Note: the PDK is modified. The flow below ran on ASAP7 with modified .lib files, in which the cells' delays, pin capacitances and power were randomly rescaled. The results are therefore not those of the original ASAP7. The other PDK files (.lef, .gds, wire RC) are unchanged.

--- src/rtl/mul_div_unit_if.sv ---
// Operand/request and result bundle between the EX stage and the multiply/divide unit.
interface mul_div_unit_if;
    logic        start;
    logic [2:0]  op;
    logic [31:0] rs_val;
    logic [31:0] rt_val;
    logic        flush;
    logic        busy;
    logic        done;
    logic [31:0] hi;
    logic [31:0] lo;

    // EX stage side: issues requests, observes status and HI/LO.
    modport master (
        output start, op, rs_val, rt_val, flush,
        input  busy, done, hi, lo
    );

    // Unit side.
    modport slave (
        input  start, op, rs_val, rt_val, flush,
        output busy, done, hi, lo
    );
endinterface

--- src/rtl/mul_div_unit.sv ---
// Iterative 32-bit multiply/divide unit with architectural HI/LO registers.
// One radix-2 iteration per cycle over 32 cycles, then a sign-correction/write-back cycle.
module mul_div_unit (
    input  logic           clk,
    input  logic           rst,
    mul_div_unit_if.slave  bus
);

    typedef enum logic [1:0] {StIdle, StRun, StFin} state_e;

    localparam logic [2:0] OpMthi = 3'b100;
    localparam logic [2:0] OpMtlo = 3'b101;

    state_e      state_q, state_d;
    logic [4:0]  count_q, count_d;
    logic        is_div_q, is_div_d;
    logic        neg_res_q, neg_res_d;   // result (product/quotient) must be negated
    logic        neg_rem_q, neg_rem_d;   // remainder must be negated
    logic        div_zero_q, div_zero_d;
    logic [31:0] opnd_q, opnd_d;         // multiplicand or divisor magnitude
    logic [31:0] raw_rs_q, raw_rs_d;     // unmodified dividend for the divide-by-zero HI value
    logic [63:0] acc_q, acc_d;           // mul: {partial, multiplier}; div: {remainder, quotient}
    logic [31:0] hi_q, hi_d;
    logic [31:0] lo_q, lo_d;
    logic        busy_q, busy_d;
    logic        done_q, done_d;

    logic        accept;
    logic        op_signed;
    logic        op_is_div;
    logic [31:0] abs_rs;
    logic [31:0] abs_rt;

    logic [32:0] mul_sum;
    logic [32:0] div_shift;
    logic [32:0] div_diff;
    logic [63:0] acc_iter;

    logic [63:0] prod_fix;
    logic [31:0] quot_fix;
    logic [31:0] rem_fix;
    logic [31:0] fin_hi;
    logic [31:0] fin_lo;

    assign bus.busy = busy_q;
    assign bus.done = done_q;
    assign bus.hi   = hi_q;
    assign bus.lo   = lo_q;

    // Request decode: only MULT/MULTU/DIV/DIVU enter the iterative path.
    always_comb begin
        accept    = (state_q == StIdle) && bus.start && !bus.flush && !bus.op[2];
        op_signed = !bus.op[0];
        op_is_div = bus.op[1];
        abs_rs    = (op_signed && bus.rs_val[31]) ? (32'd0 - bus.rs_val) : bus.rs_val;
        abs_rt    = (op_signed && bus.rt_val[31]) ? (32'd0 - bus.rt_val) : bus.rt_val;
    end

    // One shift-add or restoring shift-subtract step on the accumulator.
    always_comb begin
        mul_sum   = {1'b0, acc_q[63:32]} + (acc_q[0] ? {1'b0, opnd_q} : 33'd0);
        div_shift = {acc_q[63:32], acc_q[31]};
        div_diff  = div_shift - {1'b0, opnd_q};
        if (is_div_q) begin
            // Bit 32 of the difference is set exactly when the shifted remainder < divisor.
            if (!div_diff[32]) begin
                acc_iter = {div_diff[31:0], acc_q[30:0], 1'b1};
            end else begin
                acc_iter = {div_shift[31:0], acc_q[30:0], 1'b0};
            end
        end else begin
            acc_iter = {mul_sum, acc_q[31:1]};
        end
    end

    // Sign correction and HI/LO selection for the write-back cycle.
    always_comb begin
        prod_fix = neg_res_q ? (64'd0 - acc_q) : acc_q;
        quot_fix = neg_res_q ? (32'd0 - acc_q[31:0]) : acc_q[31:0];
        rem_fix  = neg_rem_q ? (32'd0 - acc_q[63:32]) : acc_q[63:32];
        if (div_zero_q) begin
            fin_hi = raw_rs_q;
            fin_lo = 32'hFFFF_FFFF;
        end else if (is_div_q) begin
            fin_hi = rem_fix;
            fin_lo = quot_fix;
        end else begin
            fin_hi = prod_fix[63:32];
            fin_lo = prod_fix[31:0];
        end
    end

    // State register.
    always_ff @(posedge clk) begin
        if (rst) begin
            state_q <= StIdle;
        end else begin
            state_q <= state_d;
        end
    end

    // Next-state logic; flush wins from any state.
    always_comb begin
        state_d = state_q;
        if (bus.flush) begin
            state_d = StIdle;
        end else begin
            unique case (state_q)
                StIdle:  if (accept) state_d = StRun;
                StRun:   if (count_q == 5'd31) state_d = StFin;
                StFin:   state_d = StIdle;
                default: state_d = StIdle;
            endcase
        end
    end

    // Datapath and registered-output next values.
    always_comb begin
        count_d    = count_q;
        is_div_d   = is_div_q;
        neg_res_d  = neg_res_q;
        neg_rem_d  = neg_rem_q;
        div_zero_d = div_zero_q;
        opnd_d     = opnd_q;
        raw_rs_d   = raw_rs_q;
        acc_d      = acc_q;
        hi_d       = hi_q;
        lo_d       = lo_q;
        busy_d     = busy_q;
        done_d     = 1'b0;
        if (bus.flush) begin
            busy_d = 1'b0;
        end else begin
            unique case (state_q)
                StIdle: begin
                    if (accept) begin
                        is_div_d   = op_is_div;
                        neg_res_d  = op_signed && (bus.rs_val[31] ^ bus.rt_val[31]);
                        neg_rem_d  = op_signed && bus.rs_val[31];
                        div_zero_d = op_is_div && (bus.rt_val == 32'd0);
                        raw_rs_d   = bus.rs_val;
                        opnd_d     = op_is_div ? abs_rt : abs_rs;
                        acc_d      = {32'd0, op_is_div ? abs_rs : abs_rt};
                        count_d    = 5'd0;
                        busy_d     = 1'b1;
                    end else if (bus.start && (bus.op == OpMthi)) begin
                        hi_d = bus.rs_val;
                    end else if (bus.start && (bus.op == OpMtlo)) begin
                        lo_d = bus.rs_val;
                    end
                end
                StRun: begin
                    acc_d   = acc_iter;
                    count_d = count_q + 5'd1;
                end
                StFin: begin
                    hi_d   = fin_hi;
                    lo_d   = fin_lo;
                    busy_d = 1'b0;
                    done_d = 1'b1;
                end
                default: begin
                    busy_d = 1'b0;
                end
            endcase
        end
    end

    // Datapath and output registers.
    always_ff @(posedge clk) begin
        if (rst) begin
            count_q    <= 5'd0;
            is_div_q   <= 1'b0;
            neg_res_q  <= 1'b0;
            neg_rem_q  <= 1'b0;
            div_zero_q <= 1'b0;
            opnd_q     <= 32'd0;
            raw_rs_q   <= 32'd0;
            acc_q      <= 64'd0;
            hi_q       <= 32'd0;
            lo_q       <= 32'd0;
            busy_q     <= 1'b0;
            done_q     <= 1'b0;
        end else begin
            count_q    <= count_d;
            is_div_q   <= is_div_d;
            neg_res_q  <= neg_res_d;
            neg_rem_q  <= neg_rem_d;
            div_zero_q <= div_zero_d;
            opnd_q     <= opnd_d;
            raw_rs_q   <= raw_rs_d;
            acc_q      <= acc_d;
            hi_q       <= hi_d;
            lo_q       <= lo_d;
            busy_q     <= busy_d;
            done_q     <= done_d;
        end
    end

endmodule

--- src/flat_wrapper.sv ---
// flat-port wrapper written by rule: the top's interface ports become plain ports
module mul_div_unit_flat 
  (clk, rst, bus_start, bus_op, bus_rs_val, bus_rt_val, bus_flush, bus_busy, bus_done, bus_hi, bus_lo);
  mul_div_unit_if bus_i ();
  input  logic clk;
  input  logic rst;
  input wire logic [$bits(bus_i.start)-1:0] bus_start;
  input wire logic [$bits(bus_i.op)-1:0] bus_op;
  input wire logic [$bits(bus_i.rs_val)-1:0] bus_rs_val;
  input wire logic [$bits(bus_i.rt_val)-1:0] bus_rt_val;
  input wire logic [$bits(bus_i.flush)-1:0] bus_flush;
  output wire logic [$bits(bus_i.busy)-1:0] bus_busy;
  output wire logic [$bits(bus_i.done)-1:0] bus_done;
  output wire logic [$bits(bus_i.hi)-1:0] bus_hi;
  output wire logic [$bits(bus_i.lo)-1:0] bus_lo;
  assign bus_i.start = bus_start;
  assign bus_i.op = bus_op;
  assign bus_i.rs_val = bus_rs_val;
  assign bus_i.rt_val = bus_rt_val;
  assign bus_i.flush = bus_flush;
  assign bus_busy = bus_i.busy;
  assign bus_done = bus_i.done;
  assign bus_hi = bus_i.hi;
  assign bus_lo = bus_i.lo;
  mul_div_unit u_core (.clk(clk), .rst(rst), .bus(bus_i));
endmodule
--- config.mk ---
export PLATFORM = asap7
export DESIGN_NAME = mul_div_unit_flat
export DESIGN_NICKNAME = d
export VERILOG_FILES = /design/src/rtl/mul_div_unit_if.sv /design/src/rtl/mul_div_unit.sv /design/src/flat_wrapper.sv
export SDC_FILE = /design/constraint.sdc
export NUM_CORES = 1
export LEC_CHECK = 0
export BUFFER_PORTS_ARGS = -buffer_cell BUFx2_ASAP7_75t_R
export CELL_PAD_IN_SITES_DETAIL_PLACEMENT = 0
export CELL_PAD_IN_SITES_GLOBAL_PLACEMENT = 1
export CORE_MARGIN = 1
export CORE_UTILIZATION = 40
export CORNER = TC
export DETAILED_ROUTE_END_ITERATION = 10
export PLACE_DENSITY = 0.68
export SLEW_MARGIN = 20
export SYNTH_ARGS = -nofsm -noshare
export SYNTH_HDL_FRONTEND = slang
export SYNTH_SLANG_ARGS = --single-unit
export TC_NLDM_LIB_FILES = /design/modified/asap7sc7p5t_AO_RVT_TT_nldm_211120.lib /design/modified/asap7sc7p5t_INVBUF_RVT_TT_nldm_220122.lib /design/modified/asap7sc7p5t_OA_RVT_TT_nldm_211120.lib /design/modified/asap7sc7p5t_SIMPLE_RVT_TT_nldm_211120.lib /design/modified/asap7sc7p5t_SEQ_RVT_TT_nldm_220123.lib
--- constraint.sdc ---
# times in ps, capacitances in fF
create_clock -name clk -period 1800 [get_ports clk]
set_clock_uncertainty 15 [all_clocks]
set_input_delay 180 -clock clk [delete_from_list [all_inputs] [get_ports clk]]
set_output_delay 180 -clock clk [all_outputs]
set_load 0.5 [all_outputs]
--- asap7_excerpts/config.mk ---
# Excerpt of asap7/config.mk
# The design's config.mk overrides what is set with ?=.
export DONT_USE_CELLS          = *x1p*_ASAP7* *xp*_ASAP7*
export DONT_USE_CELLS          += SDF* ICG*
export IO_PLACER_H             ?= M4
export IO_PLACER_V             ?= M5
export MIN_ROUTING_LAYER       ?= M2
export MIN_CLK_ROUTING_LAYER   ?= M4
export MAX_ROUTING_LAYER       ?= M7
--- asap7_excerpts/tech.lef ---
# Excerpt of asap7/lef/asap7_tech_1x_201209.lef
LAYER M2
  TYPE ROUTING ;
  DIRECTION HORIZONTAL ;
  WIDTH 0.018 ;
  PITCH 0.045 0.036 ;
END M2
LAYER M3
  TYPE ROUTING ;
  DIRECTION VERTICAL ;
  PITCH 0.036 ;
  WIDTH 0.018 ;
END M3
LAYER M4
  TYPE ROUTING ;
  DIRECTION HORIZONTAL ;
  PITCH 0.048 ;
  WIDTH 0.024 ;
END M4
LAYER M5
  TYPE ROUTING ;
  DIRECTION VERTICAL ;
  PITCH 0.048 ;
  WIDTH 0.024 ;
END M5
LAYER M6
  TYPE ROUTING ;
  DIRECTION HORIZONTAL ;
  PITCH 0.064 ;
  WIDTH 0.032 ;
END M6
LAYER M7
  TYPE ROUTING ;
  DIRECTION VERTICAL ;
  PITCH 0.064 ;
  WIDTH 0.032 ;
  TYPE ROUTING ;
  DIRECTION VERTICAL ;
END M7
# Excerpt of asap7/lef/asap7sc7p5t_28_R_1x_220121a.lef
SITE asap7sc7p5t
  CLASS CORE ;
  SIZE 0.054 BY 0.270 ;
END asap7sc7p5t
--- asap7_excerpts/setRC.tcl ---
# Excerpt of asap7/setRC.tcl
# Resistance in kohm and capacitance in fF, per um of wire. Final timing uses extracted values instead.
set_layer_rc -layer M2 -resistance 4.62311E-02 -capacitance 1.84542E-01
set_layer_rc -layer M3 -resistance 3.63251E-02 -capacitance 1.53955E-01
set_layer_rc -layer M4 -resistance 2.03083E-02 -capacitance 1.89434E-01
set_layer_rc -layer M5 -resistance 1.93005E-02 -capacitance 1.71593E-01
set_layer_rc -layer M6 -resistance 1.18619E-02 -capacitance 1.76146E-01
set_layer_rc -layer M7 -resistance 1.25311E-02 -capacitance 1.47030E-01
set_wire_rc -signal -resistance 3.23151E-02 -capacitance 1.73323E-01
set_wire_rc -clock -resistance 5.13971E-02 -capacitance 1.44549E-01
--- asap7_excerpts/modified/cells.lib ---
/* modified .lib (not the original values) */
/* Excerpt of the modified library that the flow read. It holds, for a selection of cell families,
   the type with the most instances after synthesis (run 1). It also covers part of the worst setup
   path after layout (run 1). Some of that path's arcs have their delay table, with only the index
   points near the path's slews and loads. Of an arc's conditions, only those that set its delay on
   the path are kept. Further tables are examples, with their first few index points only. Units and
   nominal conditions, the same in each file, are given once. Everything else is left out. */
/* /design/modified/asap7sc7p5t_AO_RVT_TT_nldm_211120.lib (modified) */
library (asap7sc7p5t_AO_RVT_TT_nldm_211120) {
  delay_model : table_lookup;
  capacitive_load_unit (1,ff);
  leakage_power_unit : "1pW";
  time_unit : "1ps";
  voltage_unit : "1V";
  input_threshold_pct_fall : 50;
  input_threshold_pct_rise : 50;
  nom_voltage : 0.7;
  output_threshold_pct_fall : 50;
  output_threshold_pct_rise : 50;
  slew_lower_threshold_pct_fall : 10;
  slew_lower_threshold_pct_rise : 10;
  slew_upper_threshold_pct_fall : 90;
  slew_upper_threshold_pct_rise : 90;
  lu_table_template (delay_template_7x7_x1) {
    variable_1 : input_net_transition;
    variable_2 : total_output_net_capacitance;
  }
  cell (AO21x1_ASAP7_75t_R) {
    area : 0.08748;
    leakage_power () {
      value : 104.346;
    }
    pin (Y) {
      direction : output;
      function : "(A1 * A2) + (B)";
    }
    pin (A1) {
      direction : input;
      capacitance : 0.689471;
    }
    pin (A2) {
      direction : input;
      capacitance : 0.706825;
    }
    pin (B) {
      direction : input;
      capacitance : 0.707714;
    }
  }
  cell (AO32x1_ASAP7_75t_R) {
    area : 0.11664;
    pin (Y) {
      direction : output;
      function : "(A1 * A2 * A3) + (B1 * B2)";
      timing () {
        related_pin : "B1";
        timing_sense : positive_unate;
        timing_type : combinational;
        when : "(A1 * A2 * !A3 * B2)";
        cell_fall (delay_template_7x7_x1) {
          index_1 ("10, 20");
          index_2 ("1.44, 2.88, 5.76, 11.52");
          values ( \
            "31.0903, 36.3755, 45.7851, 63.6666", \
            "33.7465, 39.1262, 48.6048, 66.4922" \
          );
        }
      }
    }
    pin (A1) {
      direction : input;
      capacitance : 0.622975;
    }
    pin (A2) {
      direction : input;
      capacitance : 0.516921;
    }
    pin (A3) {
      direction : input;
      capacitance : 0.577005;
    }
    pin (B1) {
      direction : input;
      capacitance : 0.549383;
    }
    pin (B2) {
      direction : input;
      capacitance : 0.497405;
    }
  }
}
/* /design/modified/asap7sc7p5t_INVBUF_RVT_TT_nldm_220122.lib (modified) */
library (asap7sc7p5t_INVBUF_RVT_TT_nldm_211120) {
  lu_table_template (delay_template_7x7_x1) {
    variable_1 : input_net_transition;
    variable_2 : total_output_net_capacitance;
  }
  cell (BUFx2_ASAP7_75t_R) {
    area : 0.0729;
    leakage_power () {
      value : 107.777;
    }
    pin (Y) {
      direction : output;
      function : "A";
      timing () {
        related_pin : "A";
        timing_sense : positive_unate;
        timing_type : combinational;
        cell_rise (delay_template_7x7_x1) {
          index_1 ("5, 10, 20");
          index_2 ("1.44, 2.88, 5.76");
          values ( \
            "12.3402, 14.7562, 19.1099", \
            "13.6355, 16.0008, 20.4342", \
            "15.9895, 18.3708, 22.7053" \
          );
        }
      }
    }
    pin (A) {
      direction : input;
      capacitance : 0.539622;
    }
  }
  cell (INVx1_ASAP7_75t_R) {
    area : 0.04374;
    leakage_power () {
      value : 33.7648;
    }
    pin (Y) {
      direction : output;
      function : "!A";
      timing () {
        related_pin : "A";
        timing_sense : negative_unate;
        timing_type : combinational;
        cell_fall (delay_template_7x7_x1) {
          index_1 ("40, 80, 160");
          index_2 ("5.76, 11.52, 23.04");
          values ( \
            "48.3676, 74.0439, 125.207", \
            "65.0566, 93.89, 145.118", \
            "87.9451, 127.138, 185.598" \
          );
        }
      }
    }
    pin (A) {
      direction : input;
      capacitance : 0.657124;
    }
  }
}
/* /design/modified/asap7sc7p5t_OA_RVT_TT_nldm_211120.lib (modified) */
library (asap7sc7p5t_OA_RVT_TT_nldm_211120) {
  lu_table_template (delay_template_7x7_x1) {
    variable_1 : input_net_transition;
    variable_2 : total_output_net_capacitance;
  }
  power_lut_template (power_template_7x7_x1) {
    variable_1 : input_transition_time;
    variable_2 : total_output_net_capacitance;
  }
  cell (OA211x2_ASAP7_75t_R) {
    area : 0.11664;
    leakage_power () {
      value : 114.081;
    }
    pin (Y) {
      direction : output;
      function : "(A1 * B * C) + (A2 * B * C)";
      internal_power () {
        related_pin : "C";
        when : "(!A1 * A2 * B)";
        rise_power (power_template_7x7_x1) {
          index_1 ("5, 10");
          index_2 ("1.44, 2.88");
          values ( \
            "0.319289, 0.329777", \
            "0.315945, 0.326669" \
          );
        }
      }
    }
    pin (A1) {
      direction : input;
      capacitance : 0.541782;
    }
    pin (A2) {
      direction : input;
      capacitance : 0.573768;
    }
    pin (B) {
      direction : input;
      capacitance : 0.437131;
    }
    pin (C) {
      direction : input;
      capacitance : 0.448944;
    }
  }
  cell (OA31x2_ASAP7_75t_R) {
    area : 0.2187;
    pin (Y) {
      direction : output;
      function : "(A1 * B1) + (A2 * B1) + (A3 * B1)";
      timing () {
        related_pin : "A2";
        timing_sense : positive_unate;
        timing_type : combinational;
        cell_rise (delay_template_7x7_x1) {
          index_1 ("40, 80");
          index_2 ("1.44, 2.88");
          values ( \
            "37.0022, 40.9678", \
            "46.4446, 50.5537" \
          );
        }
      }
    }
    pin (A1) {
      direction : input;
      capacitance : 0.978749;
    }
    pin (A2) {
      direction : input;
      capacitance : 0.983812;
    }
    pin (A3) {
      direction : input;
      capacitance : 1.18064;
    }
    pin (B1) {
      direction : input;
      capacitance : 0.556998;
    }
  }
}
/* /design/modified/asap7sc7p5t_SIMPLE_RVT_TT_nldm_211120.lib (modified) */
library (asap7sc7p5t_SIMPLE_RVT_TT_nldm_211120) {
  lu_table_template (delay_template_7x7_x1) {
    variable_1 : input_net_transition;
    variable_2 : total_output_net_capacitance;
  }
  power_lut_template (power_template_7x7_x1) {
    variable_1 : input_transition_time;
    variable_2 : total_output_net_capacitance;
  }
  cell (AND2x2_ASAP7_75t_R) {
    area : 0.08748;
    leakage_power () {
      value : 146.79;
    }
    pin (Y) {
      direction : output;
      function : "(A * B)";
    }
    pin (A) {
      direction : input;
      capacitance : 0.502659;
    }
    pin (B) {
      direction : input;
      capacitance : 0.547375;
    }
  }
  cell (AND4x1_ASAP7_75t_R) {
    area : 0.10206;
    pin (Y) {
      direction : output;
      function : "(A * B * C * D)";
      timing () {
        related_pin : "D";
        timing_sense : positive_unate;
        timing_type : combinational;
        cell_rise (delay_template_7x7_x1) {
          index_1 ("10, 20");
          index_2 ("5.76, 11.52");
          values ( \
            "42.0603, 60.0964", \
            "43.261, 61.3117" \
          );
        }
      }
    }
    pin (A) {
      direction : input;
      capacitance : 0.618405;
    }
    pin (B) {
      direction : input;
      capacitance : 0.574622;
    }
    pin (C) {
      direction : input;
      capacitance : 0.571276;
    }
    pin (D) {
      direction : input;
      capacitance : 0.59049;
    }
  }
  cell (MAJx2_ASAP7_75t_R) {
    area : 0.13122;
    leakage_power () {
      value : 190.742;
    }
    pin (Y) {
      direction : output;
      function : "(A * B) + (A * C) + (B * C)";
      timing () {
        related_pin : "A";
        timing_sense : positive_unate;
        timing_type : combinational;
        cell_rise (delay_template_7x7_x1) {
          index_1 ("5, 10, 20");
          index_2 ("1.44, 2.88, 5.76");
          values ( \
            "20.4981, 24.1354, 30.3113", \
            "21.8934, 25.5235, 31.6991", \
            "24.9531, 28.569, 34.7439" \
          );
        }
      }
    }
    pin (A) {
      direction : input;
      capacitance : 0.549809;
    }
    pin (B) {
      direction : input;
      capacitance : 1.03749;
    }
    pin (C) {
      direction : input;
      capacitance : 0.882289;
    }
  }
  cell (NAND2x1_ASAP7_75t_R) {
    area : 0.08748;
    leakage_power () {
      value : 72.9884;
    }
    pin (Y) {
      direction : output;
      function : "(!A) + (!B)";
      timing () {
        related_pin : "A";
        timing_sense : negative_unate;
        timing_type : combinational;
        cell_rise (delay_template_7x7_x1) {
          index_1 ("5, 10");
          index_2 ("0.72, 1.44");
          values ( \
            "12.9714, 16.6766", \
            "15.1156, 18.9425" \
          );
        }
      }
    }
    pin (A) {
      direction : input;
      capacitance : 1.19812;
    }
    pin (B) {
      direction : input;
      capacitance : 1.1983;
    }
  }
  cell (NOR2x1_ASAP7_75t_R) {
    area : 0.08748;
    leakage_power () {
      value : 99.296;
    }
    pin (Y) {
      direction : output;
      function : "(!A * !B)";
      timing () {
        related_pin : "B";
        timing_sense : negative_unate;
        timing_type : combinational;
        cell_fall (delay_template_7x7_x1) {
          index_1 ("40, 80, 160, 320");
          index_2 ("11.52, 23.04");
          values ( \
            "63.3287, 106.387", \
            "80.1742, 123.101", \
            "108.213, 156.359", \
            "146.174, 212.365" \
          );
        }
      }
    }
    pin (A) {
      direction : input;
      capacitance : 1.22166;
    }
    pin (B) {
      direction : input;
      capacitance : 1.24096;
    }
  }
  cell (OR3x1_ASAP7_75t_R) {
    area : 0.08748;
    leakage_power () {
      value : 69.1505;
    }
    pin (Y) {
      direction : output;
      function : "(A) + (B) + (C)";
      timing () {
        related_pin : "A";
        timing_sense : positive_unate;
        timing_type : combinational;
        cell_fall (delay_template_7x7_x1) {
          index_1 ("80, 160");
          index_2 ("0.72, 1.44, 2.88");
          values ( \
            "38.9667, 42.3464, 47.8785", \
            "49.5437, 53.1463, 58.8468" \
          );
        }
      }
    }
    pin (A) {
      direction : input;
      capacitance : 0.780792;
    }
    pin (B) {
      direction : input;
      capacitance : 0.730042;
    }
    pin (C) {
      direction : input;
      capacitance : 0.730419;
    }
  }
  cell (XNOR2x2_ASAP7_75t_R) {
    area : 0.16038;
    leakage_power () {
      value : 184.499;
    }
    pin (Y) {
      direction : output;
      function : "(A * B) + (!A * !B)";
      timing () {
        related_pin : "A";
        timing_sense : positive_unate;
        timing_type : combinational;
        when : "B";
        cell_rise (delay_template_7x7_x1) {
          index_1 ("5, 10, 20");
          index_2 ("1.44, 2.88, 5.76");
          values ( \
            "21.8972, 25.5927, 31.939", \
            "23.0518, 26.7467, 33.0943", \
            "25.2998, 28.9825, 35.3065" \
          );
        }
      }
      internal_power () {
        related_pin : "B";
        when : "!A";
        rise_power (power_template_7x7_x1) {
          index_1 ("5, 10, 20");
          index_2 ("1.44, 2.88, 5.76");
          values ( \
            "0.626804, 0.636837, 0.646696", \
            "0.621737, 0.631354, 0.640851", \
            "0.614275, 0.623891, 0.633929" \
          );
        }
      }
    }
    pin (A) {
      direction : input;
      capacitance : 0.904569;
    }
    pin (B) {
      direction : input;
      capacitance : 0.874524;
    }
  }
}
/* /design/modified/asap7sc7p5t_SEQ_RVT_TT_nldm_220123.lib (modified) */
library (asap7sc7p5t_SEQ_RVT_TT_nldm_220123) {
  lu_table_template (delay_template_7x7) {
    variable_1 : input_net_transition;
    variable_2 : total_output_net_capacitance;
  }
  power_lut_template (passive_power_template_7x1) {
    variable_1 : input_transition_time;
  }
  cell (DFFHQNx1_ASAP7_75t_R) {
    area : 0.2916;
    leakage_power () {
      value : 261.9;
    }
    pin (QN) {
      direction : output;
      function : "IQN";
      timing () {
        related_pin : "CLK";
        timing_sense : non_unate;
        timing_type : rising_edge;
        cell_rise (delay_template_7x7) {
          index_1 ("10, 20");
          index_2 ("11.52, 23.04, 46.08");
          values ( \
            "75.7437, 110.892, 180.797", \
            "78.2536, 113.406, 183.303" \
          );
        }
      }
    }
    pin (CLK) {
      direction : input;
      capacitance : 0.621904;
      internal_power () {
        when : "(!D * !QN)";
        fall_power (passive_power_template_7x1) {
          index_1 ("5, 10");
          values ( \
            "0.631221, 0.627446" \
          );
        }
      }
    }
    pin (D) {
      direction : input;
      capacitance : 0.732057;
    }
    ff (IQN,IQNN) {
      clocked_on : "CLK";
      next_state : "!D";
    }
  }
}
Results with the modified .lib:
---- The excerpt's cells in the synthesized netlist (run 1) ----
instances and area
  library cell      number  area (um2)
  BUFx2             235     17.132
  XNOR2x2           216     34.642
  OA211x2           208     24.261
  DFFHQNx1          205     59.778
  AO21x1            199     17.409
  INVx1             196     8.573
  NAND2x1           178     15.571
  AND2x2            156     13.647
  OR3x1             122     10.673
  NOR2x1            101     8.835
  AND4x1            55      5.613
  AO32x1            40      4.666
  MAJx2             30      3.937
  OA31x2            9       1.968
  other types (31)  677     81.109
  all cells         2627    307.813

---- Slew, load and delay along the final worst setup path (run 1) ----
Loads are pin plus wire capacitance. Wire resistance can move a delay away from a plain table lookup.
start of the path
  path kind ............................... reg2reg
  launch clock arrival .................... 65.2 ps
arcs
  library cell  timing arc  edge in and out  wire delay to the input (ps)  input slew (ps)  fanout  load capacitance (fF)  cell delay (ps)  arrival at the output (ps)
  DFFHQNx1      CLK->QN     rise->rise       0.0                           12.6             13      12.49                  78.4             143.6
  INVx1         A->Y        rise->fall       2.0                           94.3             12      10.09                  91.6             237.2
  AO22x1        B2->Y       fall->fall       1.3                           123.9            2       1.33                   49.6             288.1
  AO32x1        B1->Y       fall->fall       0.1                           17.0             3       2.94                   38.3             326.4
  AOI221x1      B2->Y       fall->rise       0.5                           25.4             3       2.72                   28.5             355.5
  AO21x1        A2->Y       rise->rise       0.3                           43.1             1       0.92                   25.0             380.8
  AND4x1        D->Y        rise->rise       0.1                           12.6             12      10.98                  58.1             439.0
  NOR2x1        B->Y        rise->fall       0.8                           84.0             14      16.13                  96.9             536.7
  OR3x1         A->Y        fall->fall       5.0                           146.7            2       2.55                   55.6             597.3
  NOR3x1        C->Y        fall->rise       0.3                           24.6             1       1.22                   21.4             619.0
  OA31x2        A2->Y       rise->rise       0.1                           40.8             1       0.79                   35.4             654.6
end of the path
  data arrival time ....................... 654.6 ps
  required time ........................... 1835.1 ps
  setup slack ............................. 1180.5 ps

Results with the modified .lib:
==> flow_summary_export.csv, run 1 <==
group,metric,value,unit
sta,period_share,0.344,
outcome,status,"complete, no violations",
yosys,synth_top_area_share,0.194,
power,p_comb_frac,0.318,
route,ant_nets,0,
worst_setup_path,reg2reg_depth,10,
worst_setup_path,reg2reg_to,"u_core.acc_q[53]$_SDFFE_PP0P_",
route,routedWlPerCell,3.65,um
clock_network,cts_root_buffer,"BUFx8",
worst_setup_path,r2r_slack,1180,ps
route,routed-wl-m4,1.06,mm
place,placed_area,310,sq um
sta,slew_headroom,0.141,
floorplan,core-area,763,sq um
floorplan,die_height,29.7,um
yosys,synth_area_per_cell,0.117,sq um
worst_setup_path,r2r_start,"u_core.acc_q[42]$_SDFFE_PP0P_",
power,intPower,0.316,mW
clock_network,cts_buffer_depth,3,
floorplan,dieArea,884,sq um
worst_setup_path,timing_worst_setup_path_type,"reg -> reg",
route,drt_pre_antenna_iters,5,
global_route,grt_pass1_wl,14.5,mm
yosys,synth_common_cells,"BUFx2 (235), XNOR2x2 (216), OA211x2 (208), DFFHQNx1 (205), AO21x1 (199)",
route,drc,0,
power,pwr-share-clk,0.316,
yosys,synth.area.top_cells,"DFFHQNx1 (19%), XNOR2x2 (11%), OA211x2 (7.9%)",
route,wl_m2,3.87,mm
worst_setup_path,required,1835,ps
worst_setup_path,end_kind,"register",
yosys,synth_nets,2700,
clock_network,cts.sinks,205,
yosys,yosysSeqAreaShare,0.194,
final_layout,area_delta_synth_final,3.07,%
worst_hold_path,hp-start,"u_core.bus.hi[5]$_SDFFE_PP0P_",
route,drt_iter0_markers,595,
final_layout,n_antenna_cell,0,
final_layout,layout-drive-gt1-share,0.434,
sta,rsz0062_at_grt,"no",
worst_hold_path,holdPathEnd,"u_core.bus.hi[5]$_SDFFE_PP0P_",
sta,slew_violations,0,
yosys,synth_flop_cell,"DFFHQNx1",
final_layout,stdcell_area,317,sq um
route,num_vias,26300,
sta,worst_pin_slew,275,ps
place,hpwl,7.67,mm
place,numPortBuffers,136,
yosys,ys_types,45,
worst_setup_path,cp.arrival,655,ps
power,total_power,0.463,mW
global_route,grt_max_degree,131,
yosys,synthArstFlopShare,0,
power,pwr-share-seq,0.367,
global_route,grt_pass1_vias,22400,
sta,fin_tns_setup,0,ps
sta,final-setup-viol-count,0,
floorplan,io_pins,137,
sta,hold_viol_final,0,
worst_setup_path,path_max_fanout,14,
power,leakage,274,nW
route,wl,10.3,mm
sta,fmax,1610,MHz
power,ir_worst_vdd,0.728,mV
clock_network,postCtsSetupBuffers,0,
final_layout,nNetsFinal,2637,
clock_network,clk_latency,66,ps
clock_network,cts_hold_buf,0,
power,p_sw_frac,0.317,
floorplan,initial_core_util,0.403,
worst_setup_path,start_kind,"register",
yosys,synth_most_common_cell,"BUFx2",
yosys,syn_inst,2627,
sta,min_period,620,ps
power,p_per_area,1460,nW/um^2
worst_hold_path,hp-class,"reg -> reg",
clock_network,path_clk_slew,14,ps
yosys,synth-seq-cells,205,
place,place.gp.congestion,0.642,
yosys,synth_area,308,sq um
clock_network,htreeDepth,1,
yosys,ys.warnings.count,1,
clock_network,numCtsBuffers,16,
clock_network,postCtsResizedCells,0,
power,p_switching,0.147,mW
worst_hold_path,hold_depth,1,
run,cap_violations,0,
floorplan,rows,102,
global_route,grt-ovfl-total,0,
floorplan,die_x,29.7,um
yosys,yosys.area.top_type,"DFFHQNx1",
route,wl_m3,5.11,mm
global_route,grt_util_all_layers,0.133,
clock_network,cts_tree,"built",
route,vias_per_cell,9.29,
metal layers:
layer,share of wire,GRT usage
M6,0.000097,0
M7,0,0
M3,0.49,0.278
M2,0.37,0.313
M4,0.10,0.0290
M5,0.028,0.0247
worst max-delay path, cell delays in order (launching register included):
cell and delay, ps:
DFFHQNx1 78, INVx1 92, AO22x1 50, AO32x1 38, AOI221x1 29, AO21x1 25, AND4x1 58, NOR2x1 97
OR3x1 56, NOR3x1 21, OA31x2 35
how the worst max path moves through the flow:
stage / from / to / slack (ps) / cells after the start
finish: u_core.acc_q[42]$_SDFFE_PP0P_ / u_core.acc_q[53]$_SDFFE_PP0P_ / 1180 / 10
CTS: u_core.acc_q[42]$_SDFFE_PP0P_ / u_core.acc_q[53]$_SDFFE_PP0P_ / 1189 / 10
global route: u_core.acc_q[42]$_SDFFE_PP0P_ / u_core.acc_q[53]$_SDFFE_PP0P_ / 1167 / 10
detailed placement: bus_rt_val[0] / u_core.acc_q[30]$_SDFFE_PP0P_ / 1190 / 11
global placement: bus_rt_val[0] / u_core.acc_q[30]$_SDFFE_PP0P_ / 1192 / 11
floorplan: u_core.acc_q[0]$_SDFFE_PP0P_ / u_core.acc_q[53]$_SDFFE_PP0P_ / 1203 / 19
metrics by stage:
step / hold WS, ps / utilization / worst slack, ps / cells
2_1_floorplan: 32.5 / - / 1203 / 2627
3_3_place_gp: 34.8 / 0.406 / 1192 / 2797
3_5_place_dp: 35.4 / 0.406 / 1190 / 2800
4_1_cts: 36.1 / 0.415 / 1189 / 2828
5_1_grt: 37.7 / 0.416 / 1167 / 2830
6_report: 35.9 / 0.416 / 1180 / 2830
flip-flops by register name (all words and copies together), names as in the netlist:
signal             flops
u_core.acc_q          64
u_core.bus.hi         32
u_core.bus.lo         32
u_core.opnd_q         32
u_core.raw_rs_q       32
u_core.count_q         5
u_core.state_q         2
u_core.bus.busy        1
u_core.bus.done        1
u_core.div_zero_q      1
u_core.is_div_q        1
u_core.neg_rem_q       1
u_core.neg_res_q       1
logic make-up after synthesis:
kind of cell,count (synthesis),share of synthesized area
DFF,205,0.194
xor gates and xnor gates,254,0.132
buffers and inverters,439,0.0859
adders and majority gates,32,0.0141
and+or+nand+nor,873,0.259
AOI/OAI and AO/OA,824,0.314
placed cells by master (no fill, tap or decap), types with 16 or more instances in the layout:
cell / synthesis / final
AND2x2: 156 / 156
AND3x1: 89 / 89
AND4x1: 55 / 55
AND5x1: 20 / 20
AO21x1: 199 / 199
AO221x1: 32 / 32
AO22x1: 23 / 23
AO32x1: 40 / 40
AOI211x1: 29 / 29
AOI21x1: 54 / 54
BUFx2: 235 / 136
BUFx3: 4 / 16
DFFHQNx1: 205 / 202
INVx1: 196 / 194
MAJx2: 30 / 30
NAND2x1: 178 / 178
NOR2x1: 101 / 101
OA211x2: 208 / 208
OA21x2: 126 / 126
OA22x2: 21 / 21
OAI21x1: 27 / 27
OR2x2: 85 / 85
OR3x1: 122 / 122
OR4x1: 30 / 30
OR5x1: 24 / 24
XNOR2x2: 216 / 216
XOR2x2: 36 / 36
power groups by stage:
stage	Clock (mW)	Combinational [mW]	Sequential [mW]
detailed placement	0	0.144	0.174
global placement	0	0.144	0.174
global route	0.151	0.150	0.170
finish	0.146	0.147	0.170
floorplan	0	0.134	0.165
CTS	0.146	0.145	0.170
final cells by class:
type                            instances  area (sq um)
Clock buffer                           16          4.69
Tap cell                              256          7.46
Timing Repair Buffer                  161          13.2
Clock inverter                         12          1.76
Inverter                              197          8.70
Sequential cell                       205          59.8
Fill cell                            3942           446
Multi-Input combinational cell       1983           222
Note: power is estimated with default switching activity, not from simulation.
==> inputs of run 2 (changes only) <==
- PLACE_DENSITY: 0.68 -> 0.71
- clock period: 1800 -> 540 ps (I/O delays scaled with it)
Results with the modified .lib:
==> run 2 against run 1 <==
First-iteration DRC count up 43%. Non-clock buffer count up 82. Global-route usage down 0.23 points. Critical path type unchanged. Critical endpoint unchanged.
==> flow_summary_export.csv, run 2 (synthesis gave the netlist of run 1 again) <==
group,metric,value,unit
global_route,grt_pass1_wl,14.3,mm
route,drt_iter0_markers,848,
sta,rsz0062_at_grt,"no",
clock_network,cts.sinks,205,
final_layout,layout-drive-gt1-share,0.452,
final_layout,fin_cells,2912,
final_layout,multiInputGateArea,222,sq um
worst_setup_path,cpMaxStageDelayCell,"OR5x1",
floorplan,dieArea,884,sq um
clock_network,path_clk_slew,15,ps
global_route,grt-ovfl-total,0,
floorplan,die_x,29.7,um
worst_setup_path,cp.arrival,528,ps
place,placed_area,317,sq um
clock_network,postCtsResizedCells,0,
route,num_vias,26600,
route,drc,0,
worst_setup_path,start_kind,"register",
power,leakage,287,nW
worst_setup_path,crit_buf_inv,2,
worst_setup_path,path_delay_family,"compound AO/OA/AOI/OAI gates",
route,routedWlPerCell,3.48,um
sta,slew_headroom,0.123,
power,pwr-share-clk,0.317,
global_route,grtUsagem3,0.269,
global_route,grt_max_degree,114,
floorplan,rows,102,
sta,worst_pin_slew,281,ps
global_route,grt_util_all_layers,0.131,
route,wl,10.1,mm
place,place.gp.congestion,0.628,
route,ant_nets,0,
route,vias_per_cell,9.14,
clock_network,cts_root_buffer,"BUFx8",
sta,fin_tns_setup,0,ps
floorplan,core-area,763,sq um
final_layout,largest_reg_flops,64,
final_layout,fillers,3916,
worst_setup_path,timing_worst_setup_path_type,"reg -> reg",
clock_network,cts_hold_buf,0,
final_layout,layout_common_cells,"XNOR2x2 (216), OA211x2 (208), DFFHQNx1 (202), AO21x1 (199), INVx1 (194)",
power,p_switching,0.489,mW
power,p_per_area,4800,nW/um^2
power,ir_worst_vdd,2.88,mV
sta,fmax,2040,MHz
power,pwr-share-seq,0.353,
floorplan,initial_core_util,0.403,
place,numPortBuffers,136,
global_route,use_m4,0.0338,
worst_setup_path,required,578,ps
clock_network,cts_buffer_depth,3,
floorplan,io_pins,137,
final_layout,n_antenna_cell,0,
route,drt_pre_antenna_iters,5,
sta,final-setup-viol-count,0,
final_layout,layout_commonest_cell,"XNOR2x2",
worst_setup_path,end_kind,"register",
power,total_power,1.56,mW
power,p_sw_frac,0.314,
global_route,busiest_layer,"M2",
final_layout,area_delta_synth_final,5.38,%
clock_network,postCtsSetupBuffers,0,
sta,hold_viol_final,0,
floorplan,die_height,29.7,um
worst_hold_path,hp-class,"in -> reg",
power,intPower,1.07,mW
place,placedCellCount,2883,
sta,min_period,490,ps
sta,slew_violations,0,
clock_network,clk_latency,66,ps
clock_network,htreeDepth,1,
final_layout,stdcell_area,324,sq um
clock_network,numCtsBuffers,16,
power,p_comb_frac,0.330,
final_layout,top_register,"u_core.acc_q",
outcome,status,"complete, no violations",
final_layout,final_util,0.425,
final_layout,nNetsFinal,2719,
final_layout,seq_area,59.8,sq um
global_route,use_m2,0.311,
sta,period_share,0.908,
run,cap_violations,0,
worst_setup_path,max_stage_delay,62,ps
global_route,grt_pass1_vias,22400,
clock_network,cts_tree,"built",
worst_setup_path,crit_path_cell_trace,"BUFx10 > BUFx24 > OR5x1 > AO33x2 > OA22x2 > AO21x1 > OA222x2 > OA211x2 > XNOR2x2 > AO22x1 > OA31x2",
worst_setup_path,path_max_fanout,84,
place,hpwl,7.74,mm
==> run 2: cell types whose count changed in the layout (fill, tap and decap cells not counted) <==
cell | previous run | this run
BUFx10 | 0 | 2
INVx3 | 5 | 1
BUFx6f | 7 | 6
CKINVDCx6p67 | 0 | 1
CKINVDCx8 | 1 | 0
BUFx3 | 16 | 102
CKINVDCx12 | 0 | 1
CKINVDCx10 | 1 | 0
BUFx24 | 2 | 1
==> run 2: power by group through the flow <==
stage	logic, mW	clock network [mW]	registers [mW]
after floorplan	0.448	0	0.548
after global placement	0.505	0	0.563
after detailed placement	0.505	0	0.563
after CTS	0.507	0.494	0.550
after global routing	0.525	0.508	0.550
final	0.514	0.494	0.550
==> run 2: final timing paths <==
check,startpoint,to,slack [ps],cells after the start
hold reg to reg,u_core.bus.hi[5]$_SDFFE_PP0P_,u_core.bus.hi[5]$_SDFFE_PP0P_,35,1
hold / removal,bus_rs_val[4],u_core.raw_rs_q[4]$_SDFFE_PP0P_,9,2
setup reg to reg,u_core.acc_q[0]$_SDFFE_PP0P_,u_core.acc_q[53]$_SDFFE_PP0P_,50,11
setup / recovery,u_core.acc_q[0]$_SDFFE_PP0P_,u_core.acc_q[53]$_SDFFE_PP0P_,50,11
==> run 2: worst reg2reg max path: stages (launching register included) <==
cell,delay (ps)
DFFHQNx3,56
BUFx10,25
BUFx24,41
OR5x1,88
AO33x2,41
OA22x2,28
AO21x1,25
OA222x2,37
OA211x2,41
XNOR2x2,32
AO22x1,23
OA31x2,29
==> run 2: layout make-up <==
type / instances / share of cell area
inverters: 197 / 0.0268
clock buffers: 20 / 0.0156
clock inverters: 8 / 0.00472
flip-flops and latches: 205 / 0.184
multi-input cells: 1983 / 0.683
repair buffers: 243 / 0.0623
well taps: 256 / 0.0230
==> run 2: metrics by stage <==
step	setup WS (ps)	hold slack (ps)
finish	49.7	9.18
global route	44.2	5.88
CTS	66.8	5.70
detailed placement	59.0	34.6
global placement	62.3	34.6
floorplan	1.46	32.5
==> run 2: per-layer routing <==
metal | up-vias | wire (um)
M7 | - | 5
M6 | 2 | 2
M5 | 4 | 234
M4 | 205 | 1160
M3 | 2093 | 4920
M2 | 14900 | 3820
M1 | 9394 | -
==> inputs of run 3 (changes only) <==
- CORE_UTILIZATION: 40 -> 45
- PLACE_DENSITY: 0.71 -> 0.78
Results with the modified .lib:
==> run 3 against run 2 <==
Worst setup slack improved by 7.6 ps. First-iteration DRC count decreased by 10%. Critical path type unchanged. Die area decreased by 10%. Highest routed layer is now M6. Global-route usage increased by 0.93 points.
==> flow_summary_export.csv, run 3 (synthesis gave the netlist of run 1 again) <==
group,metric,value,unit
outcome,status,"complete, no violations",
worst_hold_path,hp-class,"in -> reg",
run,cap_violations,0,
route,routed-wl-m4,1.24,mm
place,place.gp.congestion,0.658,
floorplan,die_x,28.2,um
worst_setup_path,start_kind,"register",
final_layout,final_util,0.478,
worst_setup_path,reg2reg_to,"u_core.acc_q[54]$_SDFFE_PP0P_",
worst_setup_path,timing_worst_setup_path_type,"reg -> reg",
final_layout,layout_commonest_cell,"XNOR2x2",
clock_network,cts.sinks,205,
power,leakage,285,nW
worst_hold_path,hp-start,"bus_rs_val[29]",
place,dp_slack,56.4,ps
final_layout,nNetsFinal,2708,
sta,final-setup-viol-count,0,
final_layout,multiInputGateArea,222,sq um
sta,hold_ws,15.7,ps
clock_network,postCtsResizedCells,0,
sta,period_share,0.894,
route,routedWlPerCell,3.37,um
sta,min_period,483,ps
worst_hold_path,hold_depth,2,
route,num_vias,26400,
sta,slew_headroom,0.244,
sta,rsz0062_at_grt,"no",
route,drc,0,
floorplan,io_pins,137,
power,p_per_area,4820,nW/um^2
worst_setup_path,cp.arrival,518,ps
sta,worst_pin_slew,242,ps
global_route,grt_max_degree,99,
clock_network,cts_buffer_depth,3,
final_layout,layout-drive-gt1-share,0.450,
power,ir_worst_vdd,2.50,mV
route,wl_m3,4.69,mm
clock_network,htreeDepth,1,
final_layout,layout_common_cells,"XNOR2x2 (216), OA211x2 (208), DFFHQNx1 (202), AO21x1 (199), INVx1 (194)",
worst_setup_path,reg2reg_depth,12,
worst_setup_path,r2r_slack,57,ps
floorplan,initial_core_util,0.455,
route,wl_m2,3.48,mm
route,drt_pre_antenna_iters,4,
global_route,grt-ovfl-total,0,
place,numPortBuffers,136,
clock_network,cts_tree,"built",
sta,slew_violations,0,
final_layout,n_antenna_cell,0,
final_layout,seq_area,59.8,sq um
place,hpwl,7.42,mm
worst_setup_path,end_kind,"register",
worst_setup_path,required,576,ps
final_layout,largest_reg_flops,64,
global_route,grt_pass1_wl,13.8,mm
clock_network,numCtsBuffers,16,
clock_network,path_clk_slew,15,ps
final_layout,top_register,"u_core.acc_q",
sta,fin_tns_setup,0,ps
clock_network,cts_root_buffer,"BUFx8",
floorplan,dieArea,793,sq um
power,total_power,1.56,mW
final_layout,fillers,3561,
global_route,grt_pass1_vias,22300,
route,vias_per_cell,9.15,
clock_network,clk_latency,63,ps
route,top_layer,"M6",
global_route,grt_util_all_layers,0.140,
clock_network,cts_hold_buf,0,
worst_setup_path,path_max_fanout,90,
sta,fmax,2070,MHz
floorplan,rows,96,
floorplan,core-area,676,sq um
worst_hold_path,holdPathEnd,"u_core.raw_rs_q[29]$_SDFFE_PP0P_",
sta,fin_ws,57.3,ps
sta,hold_viol_final,0,
floorplan,die_height,28.2,um
final_layout,area_delta_synth_final,4.90,%
clock_network,postCtsSetupBuffers,0,
worst_setup_path,r2r_start,"u_core.acc_q[0]$_SDFFE_PP0P_",
route,drt_iter0_markers,759,
route,wl,9.71,mm
route,ant_nets,0,
-- run 3: cell types whose count changed in the layout (fill, tap and decap cells not counted), sizes merged --
cell and delta:
INV +1, BUF -12
-- run 3: metrics by stage --
step,cells,cell area (sq um)
floorplan,2627,308
global placement,2858,316
detailed placement,2858,316
CTS,2886,323
global route,2886,323
finish,2886,323
-- run 3: power breakdown --
part / switching, mW / internal, mW / leakage [nW]
Combinational: 0.227 / 0.281 / 225
Sequential: 0.0269 / 0.523 / 51.9
Clock: 0.228 / 0.270 / 7.15
Total: 0.482 / 1.07 / 285
-- run 3: per-layer routing --
layer | vias to the layer above | track usage
M7 | - | 0
M6 | 0 | 0
M5 | 6 | 0.0280
M4 | 229 | 0.0401
M3 | 2139 | 0.284
M2 | 14700 | 0.329
M1 | 9371 | -
-- run 3: final cells by class --
cell class / instances / share of cell area
multi-input cells: 1983 / 0.686
flip-flops and latches: 205 / 0.185
repair buffers: 232 / 0.0589
inverters: 197 / 0.0270
well taps: 241 / 0.0218
clock buffers: 19 / 0.0161
clock inverters: 9 / 0.00474
-- run 3: how the worst max path moves through the flow --
| stage | depth (start not counted) | startpoint | slack, ps | endpoint |
|---|---|---|---|---|
| 2_1_floorplan | 19 | u_core.acc_q[0]$_SDFFE_PP0P_ | 1 | u_core.acc_q[53]$_SDFFE_PP0P_ |
| 3_3_place_gp | 11 | bus_rt_val[0] | 58 | u_core.acc_q[29]$_SDFFE_PP0P_ |
| 4_1_cts | 12 | u_core.opnd_q[0]$_SDFFE_PP0P_ | 66 | u_core.acc_q[53]$_SDFFE_PP0P_ |
| 5_1_grt | 12 | u_core.acc_q[0]$_SDFFE_PP0P_ | 53 | u_core.acc_q[62]$_SDFFE_PP0P_ |
| 6_report | 12 | u_core.acc_q[0]$_SDFFE_PP0P_ | 57 | u_core.acc_q[54]$_SDFFE_PP0P_ |
| 3_5_place_dp | 11 | bus_rt_val[0] | 56 | u_core.acc_q[29]$_SDFFE_PP0P_ |
-- run 3: worst max-delay path, cell delays in order, from the launching register on --
cell,delay (ps)
DFFHQNx3,57
BUFx10,29
INVx2,59
BUFx3,27
AND5x1,37
OA31x2,28
OA21x2,30
NOR2x1,17
OA211x2,46
NOR2x1,16
XNOR2x2,37
NAND2x1,16
AO32x1,29
